--- config.mk ---
export PLATFORM = asap7
export DESIGN_NAME = fetch_redirect_ctrl
export DESIGN_NICKNAME = d
export VERILOG_FILES = /design/src/rtl/fetch_redirect_ctrl.sv
export SDC_FILE = /design/constraint.sdc
export NUM_CORES = 1
export LEC_CHECK = 0
export BUFFER_PORTS_ARGS = -buffer_cell BUFx2_ASAP7_75t_R
export CAP_MARGIN = 20
export CORE_MARGIN = 1.5
export CORE_UTILIZATION = 58
export CORNER = BC
export CTS_BUF_LIST = BUFx4_ASAP7_75t_R BUFx8_ASAP7_75t_R
export DETAILED_ROUTE_END_ITERATION = 6
export HOLD_SLACK_MARGIN = 2.0
export PLACE_DENSITY = 0.94
export RECOVER_POWER = 50
export SETUP_SLACK_MARGIN = 15.0
export SYNTH_ARGS = -nofsm -noshare
export SYNTH_HDL_FRONTEND = slang
export SYNTH_SLANG_ARGS = --single-unit
--- constraint.sdc ---
# times in ps, capacitances in fF
create_clock -name clk -period 565 [get_ports clk]
set_clock_uncertainty 5 [all_clocks]
set_input_delay 28.25 -clock clk [delete_from_list [all_inputs] [get_ports clk]]
set_output_delay 28.25 -clock clk [all_outputs]
set_load 0.5 [all_outputs]
--- src/rtl/fetch_redirect_ctrl.sv ---
// PC redirect sequencer: merges stage stalls, ranks EX mispredict over ID prediction,
// parks a redirect that arrives during a stall and replays it, and times pipeline flushes.
module fetch_redirect_ctrl #(
   parameter int unsigned ADDR_W       = 32,
   parameter int unsigned FLUSH_CYCLES = 2,
   parameter int unsigned CNT_W        = 16
) (
   input  logic              clk,
   input  logic              rst_n,
   input  logic              rdy,
   input  logic              if_stall_req,
   input  logic              id_stall_req,
   input  logic              mem_stall_req,
   input  logic              ex_mispredict,
   input  logic [ADDR_W-1:0] ex_target,
   input  logic              id_pred_jump,
   input  logic [ADDR_W-1:0] id_pred_pc,
   output logic              pc_reg_stall,
   output logic              failed_o,
   output logic [ADDR_W-1:0] npc_o,
   output logic              pred_jump_o,
   output logic [ADDR_W-1:0] pred_pc_o,
   output logic              flush_o,
   output logic [CNT_W-1:0]  mispred_cnt
);

   localparam int unsigned FW = (FLUSH_CYCLES > 1) ? $clog2(FLUSH_CYCLES) : 1;
   localparam logic [FW-1:0] FlushLoad = FW'(FLUSH_CYCLES - 1);

   typedef enum logic [1:0] {StRun, StHold, StFlush} state_e;

   state_e              state_q, state_d;
   logic                pend_mis_q, pend_mis_d;
   logic [ADDR_W-1:0]   pend_addr_q, pend_addr_d;
   logic [FW-1:0]       fcnt_q, fcnt_d;
   logic [CNT_W-1:0]    cnt_q, cnt_d;

   logic                stall_any, go, hold, in_flush, live_mis, live_pred, pend_valid_d;
   logic                fail, pj;
   logic [ADDR_W-1:0]   npc, ppc;

   always_comb begin
      stall_any    = if_stall_req | id_stall_req | mem_stall_req;
      go           = rdy & ~stall_any;
      hold         = (state_q == StHold);
      in_flush     = (fcnt_q != '0);
      live_mis     = rdy & ex_mispredict;
      // Predictions seen while a flush is running come from the wrong path.
      live_pred    = rdy & id_pred_jump & ~in_flush;
      fail         = 1'b0;
      pj           = 1'b0;
      npc          = '0;
      ppc          = '0;
      pend_valid_d = hold;
      pend_mis_d   = pend_mis_q;
      pend_addr_d  = pend_addr_q;

      if (go) begin
         pend_valid_d = 1'b0;
         if (live_mis) begin
            fail = 1'b1;
            npc  = ex_target;
         end else if (hold) begin
            if (pend_mis_q) begin
               fail = 1'b1;
               npc  = pend_addr_q;
            end else begin
               pj  = 1'b1;
               ppc = pend_addr_q;
            end
         end else if (live_pred) begin
            pj  = 1'b1;
            ppc = id_pred_pc;
         end
      end else if (rdy) begin
         if (live_mis) begin
            pend_valid_d = 1'b1;
            pend_mis_d   = 1'b1;
            pend_addr_d  = ex_target;
         end else if (live_pred && !(hold && pend_mis_q)) begin
            pend_valid_d = 1'b1;
            pend_mis_d   = 1'b0;
            pend_addr_d  = id_pred_pc;
         end
      end

      if (fail) begin
         fcnt_d = FlushLoad;
      end else if (rdy && in_flush) begin
         fcnt_d = fcnt_q - FW'(1);
      end else begin
         fcnt_d = fcnt_q;
      end

      cnt_d = (live_mis && (cnt_q != '1)) ? cnt_q + CNT_W'(1) : cnt_q;

      if (pend_valid_d) begin
         state_d = StHold;
      end else if (fcnt_d != '0) begin
         state_d = StFlush;
      end else begin
         state_d = StRun;
      end
   end

   always_ff @(posedge clk or negedge rst_n) begin
      if (!rst_n) begin
         state_q     <= StRun;
         pend_mis_q  <= 1'b0;
         pend_addr_q <= '0;
         fcnt_q      <= '0;
         cnt_q       <= '0;
      end else begin
         state_q     <= state_d;
         pend_mis_q  <= pend_mis_d;
         pend_addr_q <= pend_addr_d;
         fcnt_q      <= fcnt_d;
         cnt_q       <= cnt_d;
      end
   end

   // Outputs are forced low while reset is asserted, even with live stall inputs.
   always_comb begin
      pc_reg_stall = rst_n & (stall_any | ~rdy);
      failed_o     = rst_n & fail;
      npc_o        = rst_n ? npc : '0;
      pred_jump_o  = rst_n & pj;
      pred_pc_o    = rst_n ? ppc : '0;
      flush_o      = rst_n & (fail | in_flush);
      mispred_cnt  = cnt_q;
   end

endmodule

Yosys cells after proc, flatten, opt, wreduce, memory -nomap -nowiden --
Cells that the tools add are included.
Word-level totals: memory bits (writable) 0, logic and storage cells 64, input bits 72, output and inout port bits 84, flip-flop bits (word level) 52, memories kept 0, bits in read-only memories 0, bits in latches 0
Cells by class: multiply operators 0, bitwise gates (word level) 16, shifts and indexed selects 0, multiplexer cells 32, div/mod/pow operators 0, order comparisons 0, reductions and logical operators 7, add/subtract/negate cells 2, equal/unequal tests 2
Operator list (number):
- 32-bit 2-to-1 mux | 13
- 1-bit 2-to-1 mux | 17
- 16-bit by 1-bit adder with 16-bit output (second input constant) | 1
- 16-bit inequality test (second input constant) | 1
- 1-bit bitwise AND | 8
- 1-bit logical AND | 4
- 2-bit 2-to-1 mux | 2
- 1-bit inverter | 4
- 1-bit bitwise OR | 4
- 3-bit AND reduction | 1
- 2-bit by 1-bit equality test with 1-bit output (second input constant) | 1
- 2-bit nonzero test | 1
- 1-bit logical NOT | 1
- 1-bit subtractor (second input constant) | 1

Depth between registers and ports, before layout --
Gate-level depths: netlist of the first run.
word-level depth 9, depth in mapped cells 6, mapped depth without buffers 4

Least setup slack after synthesis of the first run --
No wires, ideal clock.
path type flip-flop to flip-flop, from reg cnt_q[1] (netlist: mispred_cnt[1]), to reg cnt_q[11] (netlist: mispred_cnt[11]), buffers on the path 0, data arrival time 170.5 ps, library setup time 15.2 ps, setup slack 374.3 ps, cell stages (with the launch flop) 5, path through DFFASRHQNx1 > OR4x2 > OR3x2 > OR5x1 > XNOR2x1
Between the ends: word-level cells in the longest chain between the ends 2, elaborated cells on any way between the ends 3, those cells by class 1 x add/sub; 1 x eq/ne; 1 x reduce/logical
RTL lines:
- from (decl) | line 36 | logic [CNT_W-1:0] cnt_q, cnt_d;
- from (signal assigned) | line 118 | cnt_q <= cnt_d;
- branches (longest 2 deep; another with 16-bit by 1-bit adder with 16-bit output)
Parallel ways; which one is timed is not known. A chain may end at the register's enable or synchronous reset.

Worst setup path after layout of the first run --
from in rdy, to out npc_o[30]
Between the ends: word-level cells in the longest chain between the ends 4, elaborated cells on any way between the ends 5, those cells by class 3 x mux; 2 x bitwise
RTL lines:
- from (decl) | line 10 | input logic rdy,
- 1-bit bitwise AND | line 47 | live_mis = rdy & ex_mispredict;
- 32-bit 2-to-1 mux | line 60 | if (live_mis) begin
- 32-bit 2-to-1 mux (*) | line 58 | if (go) begin
- 32-bit 2-to-1 mux (*) | line 126 | npc_o = rst_n ? npc : '0;
- to (decl) | line 20 | output logic [ADDR_W-1:0] npc_o,
Every way passes the cells marked *; elsewhere a longest branch is shown, timed or not.

==> reports/metrics.yaml, run 1 <==
route:
  drt-pass1-iter-count: 4
  drc: 0
  vias: 5196
  drt_iter0_drc: 116
  drt-total-wl_um: 1530
  ant_nets: 0
  wl_per_cell_um: 2.116
  vias_per_cell: 7.187
synth:
  yosysWarnings: 1
  synth_cell_types: 32
  synth_area_um2: 62.33
  ys_seq_elements: 52
  post_synth.cell_area_avg_um2: 0.1315
  synthCells: 474
  synth_seq_area_share: 0.3163
critical_path:
  crit_top_cell: "BUFx2"
  r2r_setup_slack_ps: 286
  critical_path_class: "input pin to output port"
  worst_ep_required_time_ps: 532
  crit_path_cell_trace: "BUFx2 -> NAND2x1 -> BUFx2 -> AO21x1 -> AND2x2 -> BUFx2"
  rr_endpoint: "pend_addr_q[29]"
  worstPathArrival_ps: 395
  start_kind: "input pin"
  r2r_start: "fcnt_q"
  critical_path.max_stage_delay_ps: 123
  cp_slowest_cell: "NAND2x1"
  cp-end-kind: "output port"
  r2r_cells: 5
  cp_max_fo: 70
worst_hold_path:
  hp-class: "input pin to asynchronous set/reset pin"
grt:
  grt_pass1_vias: 4827
  grt_use_total: 0.1003
  grt_pass1_wl_um: 2392
  grt_max_degree: 71
  gr-total-overflow: 0
timing:
  fin_crit_sh: 0.7573
  fin_tns_setup_ps: 0
  slew_headroom: 0.3244
  max_freq_ghz: 2.337
  finalSetupViolCount: 0
  period_needed_ps: 427.9
  rsz0062_at_grt: "no"
  drv_slew: 0
  fin_ws_ps: 137.1
  worst_pin_slew_ps: 216.2
  finalHoldViolations: 0
placed_design:
  gp_routability_congestion: 0.5704
  preCtsSetupSlack_ps: 220.2
  port_buffers: 155
  hpwlAfterDp_um: 1166
  placed_cell_area_um2: 75.25
die:
  rows: 37
  core_um2: 103.0
  start_util: 0.6049
  ioPinCount: 156
  die_area_um2: 178.7
  die_w_um: 13.37
  die-height_um: 13.37
cells_and_area:
  n_antenna_cell: 0
  final_nets: 720
  area_delta_synth_final_pct: 21.78
  design_area_um2: 75.90
  post_route_cells_drive_above_1_share: 0.4838
  multi_input_area_um2: 36.70
  fillers: 498
  regArea_um2: 19.71
pwr:
  powerDensity_nw_per_um2: 5739
  design_power_total_uw: 435.6
  ir_drop_v: 0.002071
  total_leakage_power_nw: 39.80
job:
  drv_cap: 0
clock_tree:
  cts_buffers: 5
  clkSinkCount: 52
  tritoncts: "built"
  path_clk_slew_ps: 21
  clk_latency_ps: 43
  cts_hold_buf: 0
  post_cts_resized: 0
  clock_path_buffers: 2
  root_buffer: "BUFx4"
  post-cts-setup-buffer-count: 0
  ctsHtreeMaxLevel: 2
run_status:
  status: "completed"
## worst max-delay path by stage
stage	from	endpoint	slack, ps	depth (start not counted)
after CTS	rdy	npc_o[13]	221	6
final	rdy	npc_o[30]	137	6
after floorplan	mispred_cnt[1]	mispred_cnt[11]	374	4
after global routing	rdy	npc_o[30]	132	6
after detailed placement	rdy	npc_o[13]	220	6
after global placement	rdy	npc_o[13]	225	6
## registers in the layout, summed over array words and instances (netlist names)
signal and cells:
fcnt_q 1, mispred_cnt 16, pend_addr_q 32, pend_mis_q 1, state_q 2
## cell type report
type                       count  share of cell area
clock buffer                   8             0.01172
inverter                      56             0.03227
timing repair buffer         159              0.1544
tie                           52             0.02997
sequential                    52              0.2597
tap                           74             0.02843
multi-input combinational    322              0.4835
## cell usage after synthesis
library cell / n / area [µm²]
AND2x2: 65 / 5.686
DFFASRHQNx1: 52 / 19.71
OR4x1: 8 / 0.8165
AO31x2: 1 / 0.2333
NOR3x1: 1 / 0.1604
INVx1: 56 / 2.449
OR3x2: 1 / 0.1021
OR5x1: 3 / 0.3499
AND3x1: 33 / 2.887
OR3x1: 5 / 0.4374
TIEHIx1: 1 / 0.04374
OA21x2: 34 / 3.470
AO22x1: 33 / 4.330
AOI211x1: 1 / 0.1750
BUFx6f: 1 / 0.1458
OA211x2: 2 / 0.2333
AND3x4: 1 / 0.2041
NAND2x2: 1 / 0.1458
XNOR2x2: 11 / 1.764
OR2x2: 1 / 0.08748
AOI21x1: 4 / 0.4666
NAND3x1: 1 / 0.1604
BUFx3: 10 / 0.8748
AO211x2: 31 / 7.232
AO32x1: 1 / 0.1166
OR4x2: 1 / 0.1166
AO221x1: 1 / 0.1458
AO21x1: 72 / 6.299
NOR2x1: 6 / 0.5249
XNOR2x1: 3 / 0.5249
BUFx2: 32 / 2.333
AND4x1: 1 / 0.1021
## logic make-up (layout without fill, tap and decap cells)
kind of cell           after synthesis  in the layout  share of synthesized area
XOR/XNOR                            14             14                    0.03673
AND/OR/NAND/NOR                    128            128                     0.1890
flip-flops                          52             52                     0.3163
other                                1             52                  0.0007018
AO/OA/AOI/OAI                      180            180                     0.3642
buffers and inverters               99            223                    0.09310
## metrics by stage
step,hold WS (ps),instances,util
finish,6.596,723,0.7367
CTS,14.81,723,0.7389
detailed placement,37.91,715,0.7303
global route,12.25,723,0.7367
floorplan,6.347,525,-
global placement,38.13,713,0.7263
## layout by cell type (no fill, tap or decap)
cell type    netlist  layout
BUFx2             32     158
AO21x1            72      72
AND2x2            65      65
INVx1             56      56
DFFASRHQNx1       52      52
TIEHIx1            1      52
OA21x2            34      34
AND3x1            33      33
AO22x1            33      33
AO211x2           31      31
XNOR2x2           11      11
OR4x1              8       8
BUFx4              0       7
NOR2x1             6       6
OR3x1              5       6
AOI21x1            4       4
XNOR2x1            3       3
OR5x1              3       3
OA211x2            2       2
NAND2x1            0       1
AND4x1             1       1
AND3x4             1       1
NAND3x1            1       1
AO32x1             1       1
OR2x2              1       1
AO31x2             1       1
AO221x1            1       1
OR4x2              1       1
NOR3x1             1       1
AOI211x1           1       1
BUFx8              0       1
BUFx10             0       1
## critical path: cells and delay by family
family	cells	cell delay, ps
AOI/OAI and AO/OA	1	29
buffers and inverters	3	155
and+or+nand+nor	2	138
## routing by layer
layer | GRT usage | wire length [µm] | share of wire
M3 | 0.2029 | 733 | 0.48
M5 | 0.03532 | 89 | 0.058
M6 | 0 | 0 | 0
M2 | 0.2210 | 519 | 0.34
M7 | 0 | 0 | 0
M4 | 0.02950 | 187 | 0.12
## power breakdown
part           internal, mW  switching [mW]  leakage (nW)  total [mW]
Clock                0.0376          0.0421         0.685      0.0798
Combinational        0.0937          0.0799          32.9       0.174
Sequential            0.162          0.0200          6.21       0.182
Note: power is estimated with default switching activity, not from simulation.
==> run 2: changes to the inputs <==
Settings changed: ABC_AREA set to 1, CORE_UTILIZATION 58 to 54, PLACE_DENSITY 0.94 to 0.89.
Clock period 565 ps to 440 ps, I/O delays scaled along.
==> run 2 against run 1 <==
  * The flow now finishes with violations (max-capacitance violations)
  * Flip-flop and latch count stayed put
  * Utilization is 0.49 points higher
  * Setup slack worse by 26 ps
  * Worst hold slack worse by 0.74 ps
  * Clock-buffer cell count is 2 lower
  * Die area is 7.0% higher
  * Largest power group is now combinational logic
  * Largest cell class unchanged
  * Sequential power is 14% higher
==> reports/metrics.yaml, run 2 <==
run_status:
  status: "finished, violations left"
  violations: "max-capacitance violations"
synth:
  synth_area_um2: 63.29  # +1.5%
  yosys-top-cells-count: "AND3x1, INVx1, NAND2x1, DFFASRHQNx1, NOR2x1"
  ys_seq_elements: 52  # unchanged
  synth_seq_area_share: 0.3114  # -0.004808
  synthCells: 520  # +9.7%
  synth_cell_types: 24  # -25%
  yosysWarnings: 1  # unchanged
  async_flop_share: 1.000  # unchanged
  synth.top_cells.by_area: "DFFASRHQNx1, AND3x1, OAI21x1"
  yosysMostFrequentCell: "AND3x1"
  synthFlopType: "DFFASRHQNx1"
  post_synth.cell_area_avg_um2: 0.1217  # -7.4%
  yosys.area.top_type_share: 0.3114  # -0.004808
  synth_top_cell_by_area: "DFFASRHQNx1"
critical_path:
  worst_ep_required_time_ps: 468  # -64 ps
  r2r_setup_slack_ps: 111  # -174 ps
  r2r_cells: 8  # +3
  worstPathArrival_ps: 357  # -38 ps
  start_kind: "flop"
  rr_endpoint: "pend_addr_q[24]"
  critical_path_class: "flop to flop"
  cp_max_fo: 39  # -44%
  cp-end-kind: "flop"
  r2r_start: "state_q[1]"
job:
  drv_cap: 1  # +1
route:
  drc: 0  # unchanged
  ant_nets: 0  # unchanged
  vias_per_cell: 6.803  # -5.3%
  vias: 5966  # +15%
  drt-total-wl_um: 1715  # +12%
  wl_per_cell_um: 1.956  # -7.6%
  drt-pass1-iter-count: 4  # unchanged
  drt_iter0_drc: 142  # +22%
cells_and_area:
  final_common_cell: "BUFx2"
  fin_util: 0.7415  # +0.004875
  final_cells: 877  # +21%
  regMostFlops: "pend_addr_q"
  post_route_cells_drive_above_1_share: 0.3642  # -0.1196
  n_antenna_cell: 0  # unchanged
  largest_reg_flops: 32  # unchanged
  final_nets: 870  # +21%
  area_delta_synth_final_pct: 33.24
  design_area_um2: 84.33  # +11%
  most-common-layout-cells: "BUFx2, AND3x1, INVx1"
clock_tree:
  tritoncts: "built"
  clock_path_buffers: 2  # unchanged
  clkSinkCount: 52  # unchanged
  path_clk_slew_ps: 23  # +2 ps
  clk_latency_ps: 44  # about the same
  root_buffer: "BUFx4"
  ctsHtreeMaxLevel: 2  # unchanged
  cts_buffers: 5  # unchanged
placed_design:
  preCtsSetupSlack_ps: 152.9  # -67.34 ps
  gp_routability_congestion: 0.5912  # +3.6%
  port_buffers: 155  # unchanged
  placed_cell_area_um2: 76.97  # +2.3%
  hpwlAfterDp_um: 1220  # +4.6%
  dp.cells: 772  # +8.0%
pwr:
  comb_power_share: 0.490  # +0.092
  powerDensity_nw_per_um2: 6927  # +21%
  seq_power_share: 0.354  # -0.064
  clkPwrFrac: 0.156  # -0.027
  intPower_uw: 346.0  # +18%
  total_leakage_power_nw: 43.86  # +10%
  switching_share: 0.4077  # +0.08163
  ir_drop_v: 0.003408  # +65%
  switchingPower_uw: 238.1  # +68%
die:
  core_um2: 113.7  # +10%
  die-height_um: 13.83  # +3.4%
  ioPinCount: 156  # unchanged
  die_area_um2: 191.2  # +7.0%
  rows: 39  # +5.4%
  start_util: 0.5565  # -0.04839
  die_w_um: 13.83  # +3.4%
worst_hold_path:
  hp-start: "id_pred_jump"
  hp-class: "input pin to flop"
  hold_depth: 3
  min_to: "state_q[0]"
timing:
  drv_slew: 0  # unchanged
  max_freq_ghz: 3.042
  fin_crit_sh: 0.7472
  fin_tns_setup_ps: 0  # unchanged
  rsz0062_at_grt: "no"
  period_needed_ps: 328.8
  fin_ws_ps: 111.2  # -25.88 ps
  slew_headroom: 0.02964  # -0.2947
  worst_pin_slew_ps: 310.5  # +94.31 ps
  finalSetupViolCount: 0  # unchanged
  finalHoldViolations: 0  # unchanged
grt:
  gr-total-overflow: 0  # unchanged
  grt_max_degree: 88  # +24%
  grt_use_total: 0.1063  # +0.006025
  grt_pass1_wl_um: 2747  # +15%
  grt_pass1_vias: 5620  # +16%
[run 2: cell types whose count changed after synthesis, sizes merged, moves of 30 or more]
cell / before / now
AO22: 33 / 0
NAND2: 1 / 59
AND2: 65 / 7
AO21: 72 / 35
AO211: 31 / 0
OA21: 34 / 4
AND3: 34 / 69
OAI21: 0 / 44
NOR2: 6 / 54
AOI21: 4 / 42
AOI22: 0 / 32
[run 2: cell type report]
cell class	count	area [µm²]
multi-input combinational	363	37.37
tap	78	2.274
inverter	63	2.785
fill	510	29.39
clock buffer	6	0.6124
tie	52	2.274
clock inverter	2	0.1312
timing repair buffer	261	19.17
sequential	52	19.71
[run 2: repair_timing]
action / in CTS / in global routing
gates resized for setup: 0 / 0
hold buffers: 97 / 0
hold endpoints to repair: 48 / 0
setup buffers: 0 / 0
[run 2: how the worst max path moves through the flow]
stage                         startpoint              end  cells past startpoint
after global routing          state_q[1]   pend_addr_q[8]                      8
after floorplan           mispred_cnt[1]   mispred_cnt[3]                      7
final                         state_q[1]  pend_addr_q[24]                      8
after CTS                     state_q[0]    pred_pc_o[23]                      6
after global placement               rdy  pend_addr_q[25]                      7
after detailed placement             rdy  pend_addr_q[11]                      7
[run 2: power by group through the flow]
stage / Sequential, mW / Clock [mW] / Combinational [mW]
6_report: 0.207 / 0.0910 / 0.286
5_1_grt: 0.209 / 0.0953 / 0.299
4_1_cts: 0.208 / 0.0917 / 0.284
3_5_place_dp: 0.213 / 0 / 0.262
3_3_place_gp: 0.212 / 0 / 0.257
2_1_floorplan: 0.210 / 0 / 0.212
[run 2: layer usage]
layer,vias to the layer above,wire length [µm],global-route usage
M1,2227,-,-
M2,3074,543,0.2281
M3,563,843,0.2183
M4,102,248,0.04186
M5,0,81,0.02956
M6,0,0,0
M7,-,0,0
[run 2: cells by family after synthesis]
kind of cell           count (synthesis)  synth area share
AND/OR/NAND/NOR                      198            0.2847
AO/OA/AOI/OAI                        158            0.2898
buffers and inverters                104           0.09560
flip-flops                            52            0.3114
XOR/XNOR                               7           0.01774
other                                  1         0.0006911
[run 2: per-stage QoR]
stage / hold WS, ps / total power [mW]
floorplan: 0.09650 / 0.4222
global placement: 31.94 / 0.4683
detailed placement: 32.61 / 0.4744
CTS: 3.951 / 0.5839
global route: 5.225 / 0.6036
finish: 5.855 / 0.5842
[run 2: worst max-delay path, cell delays in order (launching register included)]
cell         delay (ps)
DFFASRHQNx1          49
INVx1                12
NOR2x1               11
NAND2x1              10
AO21x1               18
NAND2x1             131
BUFx3                52
NAND2x1              13
OAI21x1               7
==> run 3: changes to the inputs <==
Settings changed: ABC_AREA 1 to 0, CORE_UTILIZATION 54 to 49, PLACE_DENSITY 0.89 to 0.86.
Clock period 440 ps to 295 ps, I/O delays scaled along.
==> run 3 against run 2 <==
  * The flow now finishes without violations
  * Total power grew 42%
  * Wire length is 6.7% lower
  * Cell count is 13% lower
  * Clock-buffer cell count fell by 1
  * Sequential power up 69%
  * Largest power group is now registers
==> reports/metrics.yaml, run 3 (synthesized netlist as in run 1, its figures left out) <==
critical_path:
  critPathTopFamily: "compound AO/OA/AOI/OAI gates"
  worst_ep_required_time_ps: 275  # -193 ps
  crit_top_cell: "BUFx2"
  crit_path_cell_trace: "NAND3x1 -> AOI21x1 -> BUFx2 -> AO22x1 -> AND2x2 -> BUFx2"
  critical_path.max_stage_delay_ps: 48  # -83 ps
  r2r_start: "fcnt_q"
  start_kind: "flop"
  cp_max_fo: 21  # -46%
  rr_endpoint: "pend_addr_q[3]"
  r2r_cells: 5  # -3
  critical_path_class: "flop to output port"
  critPathBufInv: 2  # unchanged
  worstPathArrival_ps: 247  # -110 ps
  cp-end-kind: "output port"
  path_depth: 6  # -2
  cp_slowest_cell: "DFFASRHQNx1"
  r2r_setup_slack_ps: 67  # -44 ps
timing:
  max_freq_ghz: 3.751
  finalHoldViolations: 0  # unchanged
  fin_tns_setup_ps: 0  # unchanged
  finalSetupViolCount: 0  # unchanged
  worst_pin_slew_ps: 178.4  # -132.1 ps
  period_needed_ps: 266.6
  whs_ps: 2.825  # -3.030 ps
  rsz0062_at_grt: "no"
  slew_headroom: 0.4424  # +0.4128
  fin_crit_sh: 0.9036
  drv_slew: 0  # unchanged
clock_tree:
  cts_buffers: 5  # unchanged
  tritoncts: "built"
  root_buffer: "BUFx4"
  clkSinkCount: 52  # unchanged
  post-cts-setup-buffer-count: 0  # unchanged
  ctsHtreeMaxLevel: 2  # unchanged
  clk_latency_ps: 45  # about the same
  path_clk_slew_ps: 23  # about the same
  clock_path_buffers: 2  # unchanged
pwr:
  powerDensity_nw_per_um2: 10520  # +52%
  ir_drop_v: 0.004530  # +33%
  total_leakage_power_nw: 41.69  # -4.9%
placed_design:
  gp_routability_congestion: 0.5597  # -5.3%
  dp.cells: 732  # -5.2%
  port_buffers: 155  # unchanged
  hpwlAfterDp_um: 1214  # -0.52%
route:
  drc: 0  # unchanged
  drt-total-wl_um: 1600  # -6.7%
  ant_nets: 0  # unchanged
  wl_per_cell_um: 2.086  # +6.7%
  drt-pass1-iter-count: 4  # unchanged
  drt_iter0_drc: 108  # -24%
  vias_per_cell: 6.902  # +1.5%
  vias: 5294  # -11%
job:
  drv_cap: 0  # -1
grt:
  grt_use_total: 0.08991  # -0.01638
  gr-total-overflow: 0  # unchanged
  grt_pass1_wl_um: 2475  # -9.9%
  grt_pass1_vias: 4949  # -12%
  grt_max_degree: 55  # -38%
run_status:
  status: "completed"
cells_and_area:
  final_cells: 767  # -13%
  regMostFlops: "pend_addr_q"
  final_nets: 756  # -13%
  final_common_cell: "BUFx2"
  fillers: 638  # +25%
  regArea_um2: 19.71  # unchanged
  most-common-layout-cells: "BUFx2, AO21x1, AND2x2"
  area_delta_synth_final_pct: 26.38
  n_antenna_cell: 0  # unchanged
  largest_reg_flops: 32  # unchanged
  multi_input_area_um2: 36.71  # -1.8%
  post_route_cells_drive_above_1_share: 0.5124  # +0.1482
die:
  rows: 41  # +5.1%
  die_area_um2: 203.9  # +6.6%
  ioPinCount: 156  # unchanged
  core_um2: 124.3  # +9.3%
  start_util: 0.5013  # -0.05525
  die-height_um: 14.28  # +3.3%
  die_w_um: 14.28  # +3.3%
worst_hold_path:
  hp-class: "input pin to flop"
  hp-start: "id_pred_pc[15]"
  hold_depth: 4  # +1
  min_to: "pend_addr_q[15]"
## run 3: cell count changes in the layout (fill, tap and decap cells not counted), sizes merged, moves of 14 or more
cell	previous run	this run
AND3	69	34
OA21	4	34
BUF	267	200
AOI21	42	4
AND2	7	65
AO22	0	33
NOR2	54	6
NAND2	59	1
OAI21	44	0
AO21	35	72
XNOR2	0	14
AO211	0	31
AOI22	32	0
## run 3: area by class of cell
cell class              instances  share of cell area
repair buffers                195              0.1836
flip-flops and latches         52              0.2502
tie cells                      52             0.02887
clock inverters                 3            0.003331
multi-input cells             322              0.4660
well taps                      82             0.03035
clock buffers                   5            0.006478
inverters                      56             0.03109
## run 3: per-layer routing
metal / track usage / routed length [µm] / up-vias
M1: - / - / 2007
M2: 0.1964 / 546 / 2727
M3: 0.1828 / 775 / 470
M4: 0.03176 / 202 / 90
M5: 0.02734 / 76 / 0
M6: 0 / 0 / 0
M7: 0 / 0 / -
## run 3: worst min-delay path: cells and delay by family
family | cells | cell delay (ps)
AOI/OAI and AO/OA | 3 | 39
buffers and inverters | 1 | 11
## run 3: through the flow
stage               utilization  worst slack [ps]  power, mW  instance area, µm²
floorplan                     -             104.3     0.6146               64.56
global placement         0.6118             73.72     0.6801               76.06
detailed placement       0.6129             69.13     0.6877               76.21
CTS                      0.6291             22.55     0.8277               78.22
global route             0.6336             23.78     0.8557               78.78
finish                   0.6336             28.44     0.8287               78.78
## run 3: report_power, final
part	switching, mW	leakage (nW)	internal [mW]	total [mW]
Combinational	0.155	34.9	0.185	0.340
Sequential	0.0385	6.21	0.311	0.349
Clock	0.0912	0.576	0.0481	0.139
Total	0.285	41.7	0.543	0.829
## run 3: what timing repair did
| item | 4_1_cts | 5_1_grt |
|---|---|---|
| endpoints found under the hold margin | 34 | 10 |
| hold buffers | 17 | 10 |
| gates resized for setup | 0 | 1 |
| endpoints found under the setup margin | 0 | 12 |
## run 3: how the worst max path moves through the flow
stage                              start              end
after global placement               rdy   pend_addr_q[1]
after CTS                     state_q[0]    pred_pc_o[11]
after detailed placement             rdy   pend_addr_q[0]
after floorplan           mispred_cnt[1]  mispred_cnt[11]
final                             fcnt_q    pred_pc_o[11]
after global routing              fcnt_q     pred_pc_o[2]
